--- config.mk ---
export PLATFORM = ihp-sg13g2
export DESIGN_NAME = csr_regfile
export DESIGN_NICKNAME = d
export VERILOG_FILES = /design/src/rtl/csr_pkg.sv /design/src/rtl/csr_counter64.sv /design/src/rtl/csr_regfile.sv
export SDC_FILE = /design/constraint.sdc
export NUM_CORES = 1
export LEC_CHECK = 0
export BUFFER_PORTS_ARGS = -buffer_cell sg13g2_buf_2
export CAP_MARGIN = 25
export CORE_MARGIN = 24
export CORE_UTILIZATION = 57
export DETAILED_ROUTE_END_ITERATION = 12
export GPL_TIMING_DRIVEN = 0
export HOLD_SLACK_MARGIN = 0.08
export PLACE_DENSITY = 0.88
export SLEW_MARGIN = 20
export SYNTH_ARGS = -nofsm -noshare
export SYNTH_HDL_FRONTEND = slang
export SYNTH_SLANG_ARGS = --single-unit
--- constraint.sdc ---
create_clock -name clk_i -period 3 [get_ports clk_i]
set_input_delay 0.3 -clock clk_i [delete_from_list [all_inputs] [get_ports clk_i]]
set_output_delay 0.3 -clock clk_i [all_outputs]
set_load 0.005 [all_outputs]
--- src/rtl/csr_pkg.sv ---
// Shared CSR addresses, mstatus field positions and the fixed misa value for csr_regfile.
package csr_pkg;

    typedef logic [11:0] csr_addr_t;

    localparam csr_addr_t CSR_MSTATUS   = 12'h300;
    localparam csr_addr_t CSR_MISA      = 12'h301;
    localparam csr_addr_t CSR_MTVEC     = 12'h305;
    localparam csr_addr_t CSR_MSCRATCH  = 12'h340;
    localparam csr_addr_t CSR_MEPC      = 12'h341;
    localparam csr_addr_t CSR_MCAUSE    = 12'h342;
    localparam csr_addr_t CSR_MHARTID   = 12'hF14;
    localparam csr_addr_t CSR_MCYCLE    = 12'hB00;
    localparam csr_addr_t CSR_MINSTRET  = 12'hB02;
    localparam csr_addr_t CSR_MCYCLEH   = 12'hB80;
    localparam csr_addr_t CSR_MINSTRETH = 12'hB82;
    localparam csr_addr_t CSR_CYCLE     = 12'hC00;
    localparam csr_addr_t CSR_INSTRET   = 12'hC02;
    localparam csr_addr_t CSR_CYCLEH    = 12'hC80;
    localparam csr_addr_t CSR_INSTRETH  = 12'hC82;

    localparam int MSTATUS_MIE  = 3;
    localparam int MSTATUS_MPIE = 7;

    localparam logic [31:0] MISA_VALUE = 32'h4000_0100;

    // The top two address bits equal to 2'b11 mark the read-only CSR space.
    function automatic logic is_ro_space(csr_addr_t addr);
        return addr[11:10] == 2'b11;
    endfunction

endpackage

--- src/rtl/csr_counter64.sv ---
// 64-bit free-running counter with independent 32-bit half writes; used for mcycle/minstret
// when CSR_COUNTERS_EN is defined.
module csr_counter64 (
    input  logic        clk_i,
    input  logic        rst_n_i,
    input  logic        inc_i,
    input  logic        lo_we_i,
    input  logic        hi_we_i,
    input  logic [31:0] wdata_i,
    output logic [63:0] value_o
);

    // A half write replaces that half only: no increment and no carry into the other half.
    // NOTE: sequential state uses non-blocking assignments so every register samples pre-edge values.
    always_ff @(posedge clk_i) begin
        if (!rst_n_i) begin
            value_o <= '0;
        end else if (lo_we_i) begin
            value_o[31:0] <= wdata_i;
        end else if (hi_we_i) begin
            value_o[63:32] <= wdata_i;
        end else if (inc_i) begin
            value_o <= value_o + 64'd1;
        end
    end

endmodule

--- src/rtl/csr_regfile.sv ---
// Machine-mode CSR file: combinational read, write-back commit, trap/mret state and counters.
// Define CSR_COUNTERS_EN to build mcycle/minstret and their read-only user aliases.
module csr_regfile
    import csr_pkg::*;
#(
    parameter int WIDTH   = 32,
    parameter int HART_ID = 0
) (
    input  logic             clk_i,
    input  logic             rst_n_i,
    input  logic [11:0]      csr_raddr_i,
    output logic [WIDTH-1:0] csr_rdata_o,
    output logic             csr_illegal_o,
    input  logic             csr_re_write_i,
    input  logic             csr_we_i,
    input  logic [11:0]      csr_waddr_i,
    input  logic [WIDTH-1:0] csr_wdata_i,
    input  logic             retire_i,
    input  logic             trap_i,
    input  logic [WIDTH-1:0] trap_pc_i,
    input  logic [WIDTH-1:0] trap_cause_i,
    input  logic             mret_i,
    output logic [WIDTH-1:0] trap_vector_o,
    output logic [WIDTH-1:0] mepc_o,
    output logic             mie_o
);

    logic             mie;
    logic             mpie;
    logic [WIDTH-1:2] mtvec;
    logic [WIDTH-1:0] mscratch;
    logic [WIDTH-1:0] mepc;
    logic [WIDTH-1:0] mcause;
    logic             implemented;

    logic wr_mstatus, wr_mtvec, wr_mscratch, wr_mepc, wr_mcause;

    assign wr_mstatus  = csr_we_i && (csr_waddr_i == CSR_MSTATUS);
    assign wr_mtvec    = csr_we_i && (csr_waddr_i == CSR_MTVEC);
    assign wr_mscratch = csr_we_i && (csr_waddr_i == CSR_MSCRATCH);
    assign wr_mepc     = csr_we_i && (csr_waddr_i == CSR_MEPC);
    assign wr_mcause   = csr_we_i && (csr_waddr_i == CSR_MCAUSE);

`ifdef CSR_COUNTERS_EN
    logic [63:0] mcycle;
    logic [63:0] minstret;

    csr_counter64 u_mcycle (
        .clk_i   (clk_i),
        .rst_n_i (rst_n_i),
        .inc_i   (1'b1),
        .lo_we_i (csr_we_i && (csr_waddr_i == CSR_MCYCLE)),
        .hi_we_i (csr_we_i && (csr_waddr_i == CSR_MCYCLEH)),
        .wdata_i (csr_wdata_i[31:0]),
        .value_o (mcycle)
    );

    csr_counter64 u_minstret (
        .clk_i   (clk_i),
        .rst_n_i (rst_n_i),
        .inc_i   (retire_i),
        .lo_we_i (csr_we_i && (csr_waddr_i == CSR_MINSTRET)),
        .hi_we_i (csr_we_i && (csr_waddr_i == CSR_MINSTRETH)),
        .wdata_i (csr_wdata_i[31:0]),
        .value_o (minstret)
    );
`else
    logic unused_retire;
    assign unused_retire = retire_i;
`endif

    // Trap owns mepc/mcause/mstatus; mret owns mstatus; a software write only lands where neither acts.
    always_ff @(posedge clk_i) begin
        if (!rst_n_i) begin
            mie      <= 1'b0;
            mpie     <= 1'b0;
            mtvec    <= '0;
            mscratch <= '0;
            mepc     <= '0;
            mcause   <= '0;
        end else begin
            if (wr_mtvec)    mtvec    <= csr_wdata_i[WIDTH-1:2];
            if (wr_mscratch) mscratch <= csr_wdata_i;
            if (trap_i) begin
                mepc   <= trap_pc_i & ~WIDTH'(1);
                mcause <= trap_cause_i;
                mpie   <= mie;
                mie    <= 1'b0;
            end else begin
                if (mret_i) begin
                    mie  <= mpie;
                    mpie <= 1'b1;
                end else if (wr_mstatus) begin
                    mie  <= csr_wdata_i[MSTATUS_MIE];
                    mpie <= csr_wdata_i[MSTATUS_MPIE];
                end
                if (wr_mepc)   mepc   <= csr_wdata_i & ~WIDTH'(1);
                if (wr_mcause) mcause <= csr_wdata_i;
            end
        end
    end

    // NOTE: every output of this always_comb gets a default first, so no path can infer a latch.
    always_comb begin
        csr_rdata_o = '0;
        implemented = 1'b1;
        case (csr_raddr_i)
            CSR_MSTATUS: begin
                csr_rdata_o[MSTATUS_MIE]  = mie;
                csr_rdata_o[MSTATUS_MPIE] = mpie;
            end
            CSR_MISA:     csr_rdata_o = WIDTH'(MISA_VALUE);
            CSR_MTVEC:    csr_rdata_o = {mtvec, 2'b00};
            CSR_MSCRATCH: csr_rdata_o = mscratch;
            CSR_MEPC:     csr_rdata_o = mepc;
            CSR_MCAUSE:   csr_rdata_o = mcause;
            CSR_MHARTID:  csr_rdata_o = WIDTH'(HART_ID);
`ifdef CSR_COUNTERS_EN
            CSR_MCYCLE,    CSR_CYCLE:    csr_rdata_o = WIDTH'(mcycle[31:0]);
            CSR_MCYCLEH,   CSR_CYCLEH:   csr_rdata_o = WIDTH'(mcycle[63:32]);
            CSR_MINSTRET,  CSR_INSTRET:  csr_rdata_o = WIDTH'(minstret[31:0]);
            CSR_MINSTRETH, CSR_INSTRETH: csr_rdata_o = WIDTH'(minstret[63:32]);
`endif
            default:      implemented = 1'b0;
        endcase
    end

    assign csr_illegal_o = !implemented || (csr_re_write_i && is_ro_space(csr_raddr_i));
    assign trap_vector_o = {mtvec, 2'b00};
    assign mepc_o        = mepc;
    assign mie_o         = mie;

endmodule

* Yosys cells after proc, flatten, opt, wreduce, memory -nomap -nowiden
Index checks and enable logic that the tools add are counted.
Storage, ports and cells: input port bits 127, word-level logic and storage cells 49, register bits 127
Cells by class: bitwise operators 1, equality and inequality tests 13, muxes and demuxes 15, reductions and logical operators 14
Operators by type and width (number):
- 12-bit by 10-bit equality test with 1-bit output (second input constant) | 11
- 32-bit two-way mux | 4
- 24-bit case mux with 5 select lines | 1
- 3-bit case mux with 4 select lines | 2
- 12-bit equality test (second input constant) | 1
- 1-bit case mux with 5 select lines | 2
- 7-bit OR reduction | 1
- 1-bit logical AND | 6
- 1-bit two-way mux | 6
- 2-bit nonzero test | 3
- 3-bit nonzero test | 1
- 2-bit equality test (second input constant) | 1
- 2-bit OR reduction | 1
- 1-bit logical NOT | 1
- 1-bit logical OR | 1
- 1-bit inverter | 1

* Longest topological paths before layout
Gate-level depths: netlist of run 1.
word-level depth 5, gate-level depth with buffers 8

* Worst setup path before layout of run 1
Ideal clock, no wire load.
path kind input -> output, from in csr_raddr_i[10], to out csr_rdata_o[12], buffers on the path 3, path slack 1.555 ns, data required time 2.700 ns, stages on the path 8, arrival time 1.145 ns, path through nor3_2 -> nand4_1 -> buf_2 -> nor4_1 -> buf_2 -> buf_4 -> a22oi_1 -> o21ai_1
Between the ends: longest elaborated chain between the ends 2, elaborated cells between the ends (all ways) 6
RTL lines:
- start, declared | line csr_regfile.sv:11 | input logic [11:0] csr_raddr_i,
- 12-bit by 10-bit equality test with 1-bit output | line csr_regfile.sv:107 | case (csr_raddr_i)
- 24-bit case mux with 5 select lines (*) | line csr_regfile.sv:107
- end, declared | line csr_regfile.sv:12 | output logic [WIDTH-1:0] csr_rdata_o,
Mark *: on every way between the ends. The rest lies on a longest branch, timed or not.

* Worst setup path in the final report of run 1
from in csr_raddr_i[10], to out csr_rdata_o[13]
The elaborated chain is that of the path after synthesis.

==> results of run 1 <==
## layer usage
metal	GRT usage	part of all wire	up-vias
Metal5	0	0.0021	-
Metal4	0.00228	0.037	4
Metal3	0.199	0.44	205
Metal2	0.313	0.52	3065
Metal1	-	-	3352
## per-stage QoR
stage	instances	util	total power (W)	worst slack, ns
3_3_place_gp	1048	0.736	0.00260	1.12
4_1_cts	1150	0.829	0.00482	0.742
2_1_floorplan	832	-	0.00248	1.56
6_report	1150	0.829	0.00484	0.715
3_5_place_dp	1100	0.755	0.00261	0.781
5_1_grt	1150	0.829	0.00494	0.620
## how the worst min path moves through the flow
stage / startpoint / endpoint / slack (ns) / cells past startpoint
after global routing: csr_wdata_i[6] / mepc_o[6] / 0.1 / 3
final: csr_wdata_i[24] / mepc_o[24] / 0.12 / 3
after floorplan: mcause[0] / mcause[0] / 0.26 / 2
after global placement: mcause[6] / mcause[6] / 0.27 / 2
after CTS: csr_wdata_i[24] / mepc_o[24] / 0.10 / 3
after detailed placement: mcause[13] / mcause[13] / 0.27 / 2
## cell type report
cell class / instances / area share
repair buffers: 268 / 0.139
clock buffers: 49 / 0.0892
clock inverters: 1 / 0.000323
multi-input cells: 506 / 0.313
inverters: 8 / 0.00258
plain buffers: 61 / 0.0309
flip-flops and latches: 127 / 0.369
tie cells: 130 / 0.0560
## report_power, final
part	internal [W]	switching, W
Sequential	0.00235	0.0000213
Clock	0.00158	0.000652
Combinational	0.0000974	0.000137
Total	0.00403	0.000811
## worst reg2reg max path, stage delays in order (launching register included)
cell and delay, ns:
dfrbpq_1 0.24, nor2_1 0.07, mux2_1 0.12, nor3_1 0.10
## registers in the layout, summed over array words and instances (netlist names)
register,flops
mtvec,30
mscratch,32
mepc_o,31
mcause,32
mie_o,1
mpie,1
## layout by cell type, fill, tap and decap left out, drive strengths merged
| master | n |
|---|---|
| nand2 | 125 |
| nand2b | 8 |
| nor2b | 11 |
| buf | 378 |
| a22oi | 121 |
| a221oi | 1 |
| inv | 9 |
| tiehi | 127 |
| tielo | 3 |
| or2 | 8 |
| dfrbpq | 127 |
| a21oi | 4 |
| o21ai | 31 |
| nand4 | 6 |
| nor3 | 5 |
| mux2 | 70 |
| nor4 | 5 |
| and4 | 3 |
| and2 | 92 |
| nand3 | 9 |
| nor2 | 7 |
## logic make-up (layout without fill, tap and decap cells)
| family | after synthesis | count (layout) | synth area share |
|---|---|---|---|
| AO/OA/AOI/OAI | 157 | 157 | 0.136 |
| flip-flops | 127 | 127 | 0.515 |
| buffers and inverters | 69 | 387 | 0.0467 |
| multiplexers | 70 | 70 | 0.105 |
| other | 2 | 130 | 0.00120 |
| AND/OR/NAND/NOR | 279 | 279 | 0.196 |
==> results.txt, run 1 <==
Static leakage -> 355 nW
Gpl congestion -> 0.572
Routed WL -> 36000 um
Worst stage delay on the critical path -> 0.22 ns
Area grow syn2layout -> 39.5%
Clock buffer depth -> 3
Synthesized area -> 12100 sq um
Die width -> 194 um
Die area -> 37500 sq um
Worst skew pair latency -> 0.36 ns
CORE AREA -> 20300 sq um
HPWL after DPL -> 28500 um
Sequential Area -> 6220 sq um
Post-CTS Setup Inserts -> 0
Post-synth cell types -> 26
TritonCTS clock tree -> done
Metal4 Wirelength -> 1320 um
Port Buffers -> 216
WP data required -> 2.70 ns
Synth top area cells -> dfrbpq_1, a22oi_1, mux2_1
Syn Inst Count -> 704
Final instance area -> 16900 sq um
Grt ovf -> 0
Yosys reg bits -> 127
Metal2 wire length -> 18800 um
Slew Limit Fails -> 0
Starting density of the core -> 0.594
FMAX -> 438 MHz
Critical path, cell by cell -> buf_2 > nor3_2 > nand4_1 > buf_2 > nor4_1 > buf_2 > buf_1 > buf_4 > buf_1 > a22oi_1 > o21ai_1 > buf_2
Total number of vias -> 6626
Max-fanout violation count -> 1
Top_reg_cell synth -> dfrbpq_1
Crit path max fanout -> 8
WHS -> 0.122 ns
CP Depth -> 12
Unrepaired setup endpoints after global routing -> false
Die height -> 194 um
Failing checks -> fanout limit
Post-synth top cells -> dfrbpq_1, nand2_1, a22oi_1
DR WL Metal3 -> 15800 um
Layout Skew -> 0.0000754 ns
# rows -> 37
Fillers -> 764
Routed Antenna Nets -> 0
# DRC -> 0
Synthesis Warnings -> 1
Critical-path top delay cell -> buf_1
# H-tree levels -> 5
CP bufs+invs -> 7
Status -> finished, violations left
Post-synth top area cell -> dfrbpq_1
Num CTS Buffers -> 49
Clock root cell -> buf_8
Average routed wire per standard cell -> 31.3 um
Initial DRC count -> 373
R2R depth -> 3
Share of cells above drive strength 1 -> 0.257
Post-synth top area share -> 0.515
CP arrival -> 1.99 ns
Most frequent CP cell -> buf_2
DR vias/cell -> 5.76
Syn_area_per_cell -> 17.2 sq um
Area after DPL -> 15300 sq um
Period minus WS final -> 2.29 ns
CTS sink cnt -> 127
Flop-to-flop setup slack -> 2.34 ns
Period Utilization, post-route -> 0.762
R2r startpoint -> mie_o
Reg clk slew, reported paths -> 0.02 ns
CP startpoint kind -> primary input
Pwr dens -> 287 nW/um^2
Worst slew pin tran -> 0.319 ns
CP endpoint kind -> output pin
CP top delay family -> buffers and inverters
Fin. Hold Viols -> 0
Most common cell in the netlist -> dfrbpq_1
Worst Setup SP -> csr_raddr_i[10]
Ant diodes -> 0
Slew HR -> 0.873
Top Ports -> 225
Area of the multi-input gates -> 5280 sq um
Fin nets -> 1278
RR Endpoint -> mie_o
Hold WC Path Type -> primary input to flip-flop
Sequential fraction of the synthesis area -> 0.515
Max VDD drop -> 5280 uV
Max capacitance violation total -> 0
DRT Pass-1 Iters -> 5
GR Util All Layers -> 0.125
First-pass GRT wire length -> 51800 um
Setup_tns -> 0 ns
PostCTS Resize Cnt -> 0
Pin count of the biggest net entering global routing -> 17
Initial antenna violation count -> 0
Setup crit end -> csr_rdata_o[13]
Critical path class -> primary input to output pin
Final setup fails -> 0
CTS Hold Bufs -> 0
Tapcells -> 0
Vias in the first global route -> 6829
(Power assumes the default switching activity.)
==> inputs of run 2 (changes only) <==
--- a/config.mk
+++ b/config.mk
@@ -8,11 +8,11 @@
 export BUFFER_PORTS_ARGS = -buffer_cell sg13g2_buf_2
 export CAP_MARGIN = 25
 export CORE_MARGIN = 24
-export CORE_UTILIZATION = 57
+export CORE_UTILIZATION = 53
 export DETAILED_ROUTE_END_ITERATION = 12
 export GPL_TIMING_DRIVEN = 0
 export HOLD_SLACK_MARGIN = 0.08
-export PLACE_DENSITY = 0.88
+export PLACE_DENSITY = 0.83
 export SLEW_MARGIN = 20
 export SYNTH_ARGS = -nofsm -noshare
 export SYNTH_HDL_FRONTEND = slang
==> constraint.sdc (replaced) <==
create_clock -name clk_i -period 2.3 [get_ports clk_i]
set_input_delay 0.23 -clock clk_i [delete_from_list [all_inputs] [get_ports clk_i]]
set_output_delay 0.23 -clock clk_i [all_outputs]
set_load 0.005 [all_outputs]
==> run 2 against run 1 <==
The run still ends with fanout limit unresolved. Sequential power is 31% higher. Critical path depth stayed put. Clock skew rose by 0.0045 ns. Setup slack worse by 0.57 ns. Total power is 33% higher. Combinational power grew 80%. Die area grew 5.7%. Sequential cell count did not move. Worst hold slack worse by 0.015 ns. Register-to-register slack lost 0.97 ns. Count of clock-buffer cells in the layout unchanged. Final cell count up 8.5%. Critical endpoint is now csr_rdata_o[20]. Largest cell class unchanged.
==> results.txt, run 2 (synthesis gave the netlist of run 1 again) <==
Pwr dens -> 348 nW/um^2 (+21%)
Critical path class -> primary input to output pin
Fillers -> 778 (+1.8%)
CP endpoint kind -> output pin
Failing checks -> fanout limit
Routed WL -> 40700 um (+13%)
Top Ports -> 225 (unchanged)
Static leakage -> 415 nW (+17%)
Grt ovf -> 0 (unchanged)
HPWL after DPL -> 28300 um (-0.63%)
Num CTS Buffers -> 49 (unchanged)
Gpl congestion -> 0.605 (+5.8%)
CTS sink cnt -> 127 (unchanged)
CP startpoint kind -> primary input
Fin. Hold Viols -> 0 (unchanged)
First-pass GRT wire length -> 58300 um (+13%)
Flop-to-flop setup slack -> 1.37 ns (-0.97 ns)
DR vias/cell -> 6.08 (+5.5%)
Routed Antenna Nets -> 0 (unchanged)
Metal3 Resource Use GR -> 0.195 (-0.00398)
Core Util, Final -> 0.831 (+0.00197)
Clock root cell -> buf_8
Worst slew pin tran -> 0.350 ns (+0.0308 ns)
# H-tree levels -> 5 (unchanged)
Worst skew pair latency -> 0.37 ns (about the same)
Layer with the highest usage -> Metal2
Tapcells -> 0 (unchanged)
Post-CTS Setup Inserts -> 0 (unchanged)
Max-fanout violation count -> 1 (unchanged)
GR Util All Layers -> 0.135 (+0.00926)
Hold WC Path Type -> primary input to flip-flop
Initial DRC count -> 770 (+110%)
Commonest non-fill, non-tap cell in the layout -> buf_2
Grt Metal2 use -> 0.355 (+0.0413)
Ant diodes -> 0 (unchanged)
Global-route Metal4 utilization -> 0.00732 (+0.00504)
Starting density of the core -> 0.544 (-0.0502)
Final Worst Setup Slack -> 0.144 ns (-0.570 ns)
DRT Pass-1 Iters -> 5 (unchanged)
Max capacitance violation total -> 0 (unchanged)
Crit path max fanout -> 8 (unchanged)
Pin count of the biggest net entering global routing -> 17 (unchanged)
CORE AREA -> 22200 sq um (+9.2%)
Clock buffer depth -> 3 (unchanged)
Slew HR -> 0.860 (-0.0123)
Die area -> 39600 sq um (+5.7%)
Average routed wire per standard cell -> 32.6 um (+4.1%)
Area grow syn2layout -> 52.8%
Period minus WS final -> 2.16 ns
# DRC -> 0 (unchanged)
Setup_tns -> 0 ns (unchanged)
Period Utilization, post-route -> 0.937
Share of cells above drive strength 1 -> 0.236 (-0.0201)
Die width -> 199 um (+2.8%)
Reg clk slew, reported paths -> 0.02 ns (about the same)
WP data required -> 2.07 ns (-0.63 ns)
TritonCTS clock tree -> done
Initial antenna violation count -> 0 (unchanged)
Total number of vias -> 7586 (+14%)
PostCTS Resize Cnt -> 0 (unchanged)
Commonest cells after routing, fill and taps aside -> buf_2, dfrbpq_1, tiehi
Fin nets -> 1376 (+7.7%)
FMAX -> 464 MHz
Final setup fails -> 0 (unchanged)
Layout Skew -> 0.00454 ns (+0.00447 ns)
Port Buffers -> 216 (unchanged)
Vias in the first global route -> 7361 (+7.8%)
CP arrival -> 1.93 ns (-0.06 ns)
# rows -> 39 (+5.4%)
Die height -> 199 um (+2.8%)
Unrepaired setup endpoints after global routing -> false
Max VDD drop -> 22500 uV (+330%)
Slew Limit Fails -> 0 (unchanged)
Pre-CTS WS -> 0.203 ns (-0.577 ns)
Status -> finished, violations left
## run 2: cell count changes in the layout (fill, tap and decap cells not counted)
cell	previous run	this run
dlygate4sd3_1	0	98
## run 2: path summary, 6_finish.rpt
path / startpoint / end / depth (start not counted)
max: csr_raddr_i[10] / csr_rdata_o[20] / 12
min: trap_cause_i[27] / mcause[27] / 3
max reg2reg: mepc_o[12] / mepc_o[12] / 3
min reg2reg: mcause[0] / mcause[0] / 2
## run 2: layer usage
| layer | vias to the layer above | wire [um] |
|---|---|---|
| Metal1 | 3548 | - |
| Metal2 | 3492 | 20300 |
| Metal3 | 526 | 16700 |
| Metal4 | 20 | 3570 |
| Metal5 | - | 162 |
## run 2: stage by stage
step | area [sq um] | std cells | power, W | hold slack (ns)
2_1_floorplan | 13000 | 832 | 0.00323 | 0.261
3_3_place_gp | 15000 | 1048 | 0.00339 | 0.270
3_5_place_dp | 15300 | 1100 | 0.00341 | 0.275
4_1_cts | 18400 | 1247 | 0.00639 | 0.0828
5_1_grt | 18500 | 1248 | 0.00657 | 0.0841
6_report | 18500 | 1248 | 0.00643 | 0.107
## run 2: repair_timing
| action | in CTS | in global routing |
|---|---|---|
| endpoints found under the hold margin | 62 | 1 |
| hold buffers | 97 | 1 |
| setup endpoints to repair | 0 | 0 |
## run 2: layout make-up
| type | instances | area [sq um] | share of cell area |
|---|---|---|---|
| tie | 130 | 943 | 0.0511 |
| buffer | 61 | 521 | 0.0282 |
| sequential | 127 | 6220 | 0.337 |
| timing repair buffer | 366 | 3940 | 0.213 |
| multi-input combinational | 506 | 5280 | 0.286 |
| clock inverter | 1 | 5.44 | 0.000295 |
| inverter | 8 | 43.5 | 0.00236 |
| clock buffer | 49 | 1500 | 0.0815 |
## run 2: worst max-delay path, stage by stage
cell,delay [ns]
buf_2,0.07
nor3_2,0.13
nand4_1,0.14
buf_2,0.13
nor4_1,0.15
buf_2,0.14
buf_1,0.22
buf_4,0.17
buf_1,0.20
a22oi_1,0.15
o21ai_1,0.08
buf_2,0.12
## run 2: report_power, final
part	total, W	internal (W)	switching (W)
registers	0.00310	0.00307	0.0000305
logic	0.000423	0.000217	0.000206
clock network	0.00291	0.00206	0.000851
==> inputs of run 3 (changes only) <==
--- a/config.mk
+++ b/config.mk
@@ -8,11 +8,11 @@
 export BUFFER_PORTS_ARGS = -buffer_cell sg13g2_buf_2
 export CAP_MARGIN = 25
 export CORE_MARGIN = 24
-export CORE_UTILIZATION = 53
+export CORE_UTILIZATION = 57
 export DETAILED_ROUTE_END_ITERATION = 12
 export GPL_TIMING_DRIVEN = 0
-export HOLD_SLACK_MARGIN = 0.08
-export PLACE_DENSITY = 0.83
+export HOLD_SLACK_MARGIN = 0.1
+export PLACE_DENSITY = 0.88
 export SLEW_MARGIN = 20
 export SYNTH_ARGS = -nofsm -noshare
 export SYNTH_HDL_FRONTEND = slang
==> constraint.sdc (replaced) <==
create_clock -name clk_i -period 2.61 [get_ports clk_i]
set_input_delay 0.261 -clock clk_i [delete_from_list [all_inputs] [get_ports clk_i]]
set_output_delay 0.261 -clock clk_i [all_outputs]
set_load 0.005 [all_outputs]
==> run 3 against run 2 <==
The run still ends with fanout limit unresolved. Count of clock-buffer cells in the layout unchanged. Combinational power decreased by 16%. Cell area shrank 2.2%. Global-route usage grew 1.3 points. Die area shrank 5.3%. Worst hold slack gained 0.0078 ns. Routed wire length up 3.3%. Sequential share of layout area increased by 0.76 points.
==> results.txt, run 3 (synthesis gave the netlist of run 1 again) <==
Status -> finished, violations left
Failing checks -> fanout limit
Layout Skew -> 0.0000742 ns (-0.00447 ns)
Grt ovf -> 0 (unchanged)
Reg clk slew, reported paths -> 0.02 ns (about the same)
Hold WC Path Type -> primary input to flip-flop
Commonest cells after routing, fill and taps aside -> buf_2, dfrbpq_1, tiehi
Hold Path Sink -> mepc_o[30]
Pre-CTS WS -> 0.469 ns (+0.265 ns)
Gpl congestion -> 0.572 (-5.5%)
WP data required -> 2.35 ns (+0.28 ns)
Average routed wire per standard cell -> 34.3 um (+5.4%)
Setup_tns -> 0 ns (unchanged)
Port Buffers -> 216 (unchanged)
Max VDD drop -> 6210 uV (-72%)
Metal2 wire length -> 21000 um (+3.5%)
Power share of the combinational group -> 0.063 (-0.003)
Period minus WS final -> 2.24 ns
CP arrival -> 1.98 ns (+0.05 ns)
Slew HR -> 0.872 (+0.0112)
TritonCTS clock tree -> done
Period Utilization, post-route -> 0.860
Worst slew pin tran -> 0.322 ns (-0.0280 ns)
Worst skew pair latency -> 0.36 ns (about the same)
Pwr dens -> 314 nW/um^2 (-9.8%)
Post-CTS Setup Inserts -> 0 (unchanged)
RR Endpoint -> mepc_o[10]
Clk pwr share -> 0.456 (+0.003)
Num CTS Buffers -> 49 (unchanged)
Die height -> 194 um (-2.7%)
Metal4 Wirelength -> 3630 um (+1.7%)
Fin nets -> 1351 (-1.8%)
FMAX -> 446 MHz
HPWL after DPL -> 28500 um (+0.63%)
Max-fanout violation count -> 1 (unchanged)
Seq pwr share -> 0.481 (about the same)
CP endpoint kind -> output pin
DRT Pass-1 Iters -> 5 (unchanged)
Fin. Hold Viols -> 0 (unchanged)
Critical path class -> primary input to output pin
Final Worst Setup Slack -> 0.366 ns (+0.221 ns)
Ant diodes -> 0 (unchanged)
Crit path max fanout -> 8 (unchanged)
CP startpoint kind -> primary input
Commonest non-fill, non-tap cell in the layout -> buf_2
Hold depth -> 3 (unchanged)
Routed WL -> 42000 um (+3.3%)
Critical-path top delay cell -> buf_1
Core Util, Final -> 0.887 (+0.0566)
Flop-to-flop setup slack -> 1.62 ns (+0.25 ns)
CORE AREA -> 20300 sq um (-8.5%)
Max capacitance violation total -> 0 (unchanged)
Starting density of the core -> 0.594 (+0.0502)
Internal -> 0.00469 W (-12%)
Static leakage -> 323 nW (-22%)
Total Power -> 0.00567 W (-12%)
Pin count of the biggest net entering global routing -> 17 (unchanged)
Die width -> 194 um (-2.7%)
R2r startpoint -> mepc_o[10]
Clock root cell -> buf_8
# H-tree levels -> 5 (unchanged)
Clock buffer depth -> 3 (unchanged)
R2R depth -> 3 (unchanged)
Initial DRC count -> 664 (-14%)
# DRC -> 0 (unchanged)
Total number of vias -> 7669 (+1.1%)
CTS sink cnt -> 127 (unchanged)
DR WL Metal3 -> 17300 um (+3.9%)
Initial antenna violation count -> 0 (unchanged)
DR vias/cell -> 6.27 (+3.2%)
Fillers -> 597 (-23%)
# rows -> 37 (-5.1%)
Share of cells above drive strength 1 -> 0.241 (+0.00483)
Net Switching -> 0.000983 W (-9.7%)
WHS -> 0.115 ns (+0.00778 ns)
Area grow syn2layout -> 49.4%
Tapcells -> 0 (unchanged)
Net Sw Frac -> 0.173 (+0.00412)
Most frequent CP cell -> buf_2
Vias in the first global route -> 7466 (+1.4%)
First-pass GRT wire length -> 60200 um (+3.1%)
Worst stage delay on the critical path -> 0.22 ns (about the same)
Final setup fails -> 0 (unchanged)
GR Util All Layers -> 0.147 (+0.0126)
Top Metal Used -> Metal5
Die area -> 37500 sq um (-5.3%)
Critical path, cell by cell -> buf_2 > nor3_2 > nand4_1 > buf_2 > nor4_1 > buf_2 > buf_1 > buf_4 > buf_1 > a22oi_1 > o21ai_1 > buf_2
Hold path start -> trap_pc_i[30]
Unrepaired setup endpoints after global routing -> false
Routed Antenna Nets -> 0 (unchanged)
Top Ports -> 225 (unchanged)
Slew Limit Fails -> 0 (unchanged)
## run 3: cell count changes in the layout (fill, tap and decap cells not counted)
cell | previous run | this run
dlygate4sd3_1 | 98 | 73
## run 3: how the worst max path moves through the flow
stage,startpoint,to,slack [ns],depth (start not counted)
after floorplan,csr_raddr_i[10],csr_rdata_o[12],1.24,8
after global placement,csr_raddr_i[10],csr_rdata_o[22],0.80,10
after detailed placement,csr_raddr_i[10],csr_rdata_o[22],0.47,12
after CTS,csr_raddr_i[10],csr_rdata_o[13],0.43,12
after global routing,csr_raddr_i[10],csr_rdata_o[13],0.25,12
final,csr_raddr_i[10],csr_rdata_o[13],0.37,12
## run 3: final cells by class
cell class / instances / area [sq um] / area share
Timing Repair Buffer: 341 / 3530 / 0.195
Clock buffer: 49 / 1500 / 0.0833
Tie cell: 130 / 943 / 0.0523
Buffer: 61 / 521 / 0.0288
Inverter: 8 / 43.5 / 0.00241
Sequential cell: 127 / 6220 / 0.345
Clock inverter: 1 / 5.44 / 0.000302
Multi-Input combinational cell: 506 / 5280 / 0.293
## run 3: what timing repair did
| item | in CTS | in global routing |
|---|---|---|
| hold buffers | 72 | 1 |
| gates resized for setup | 0 | 0 |
| endpoints found under the setup margin | 0 | 0 |
| hold endpoints to repair | 45 | 1 |
## run 3: critical path, delay by kind of cell
kind,cells,cell delay [ns]
AOI/OAI and AO/OA,2,0.30
and+or+nand+nor,3,0.39
buffers and inverters,7,1.04
## run 3: metrics by stage
stage	area (sq um)	std cells
4_1_cts	18000	1222
3_5_place_dp	15300	1100
3_3_place_gp	15000	1048
2_1_floorplan	13000	832
5_1_grt	18100	1223
6_report	18100	1223
## run 3: per-layer routing
layer	track usage	vias up
Metal4	0.0125	8
Metal2	0.384	3640
Metal1	-	3498
Metal3	0.213	523
Metal5	0	-
## run 3: power groups by stage
stage          clock (W)  combinational (W)  sequential, W
2_1_floorplan          0           0.000111        0.00274
3_3_place_gp           0           0.000242        0.00274
3_5_place_dp           0           0.000259        0.00275
4_1_cts          0.00256           0.000329        0.00273
5_1_grt          0.00267           0.000381        0.00273
6_report         0.00259           0.000356        0.00273
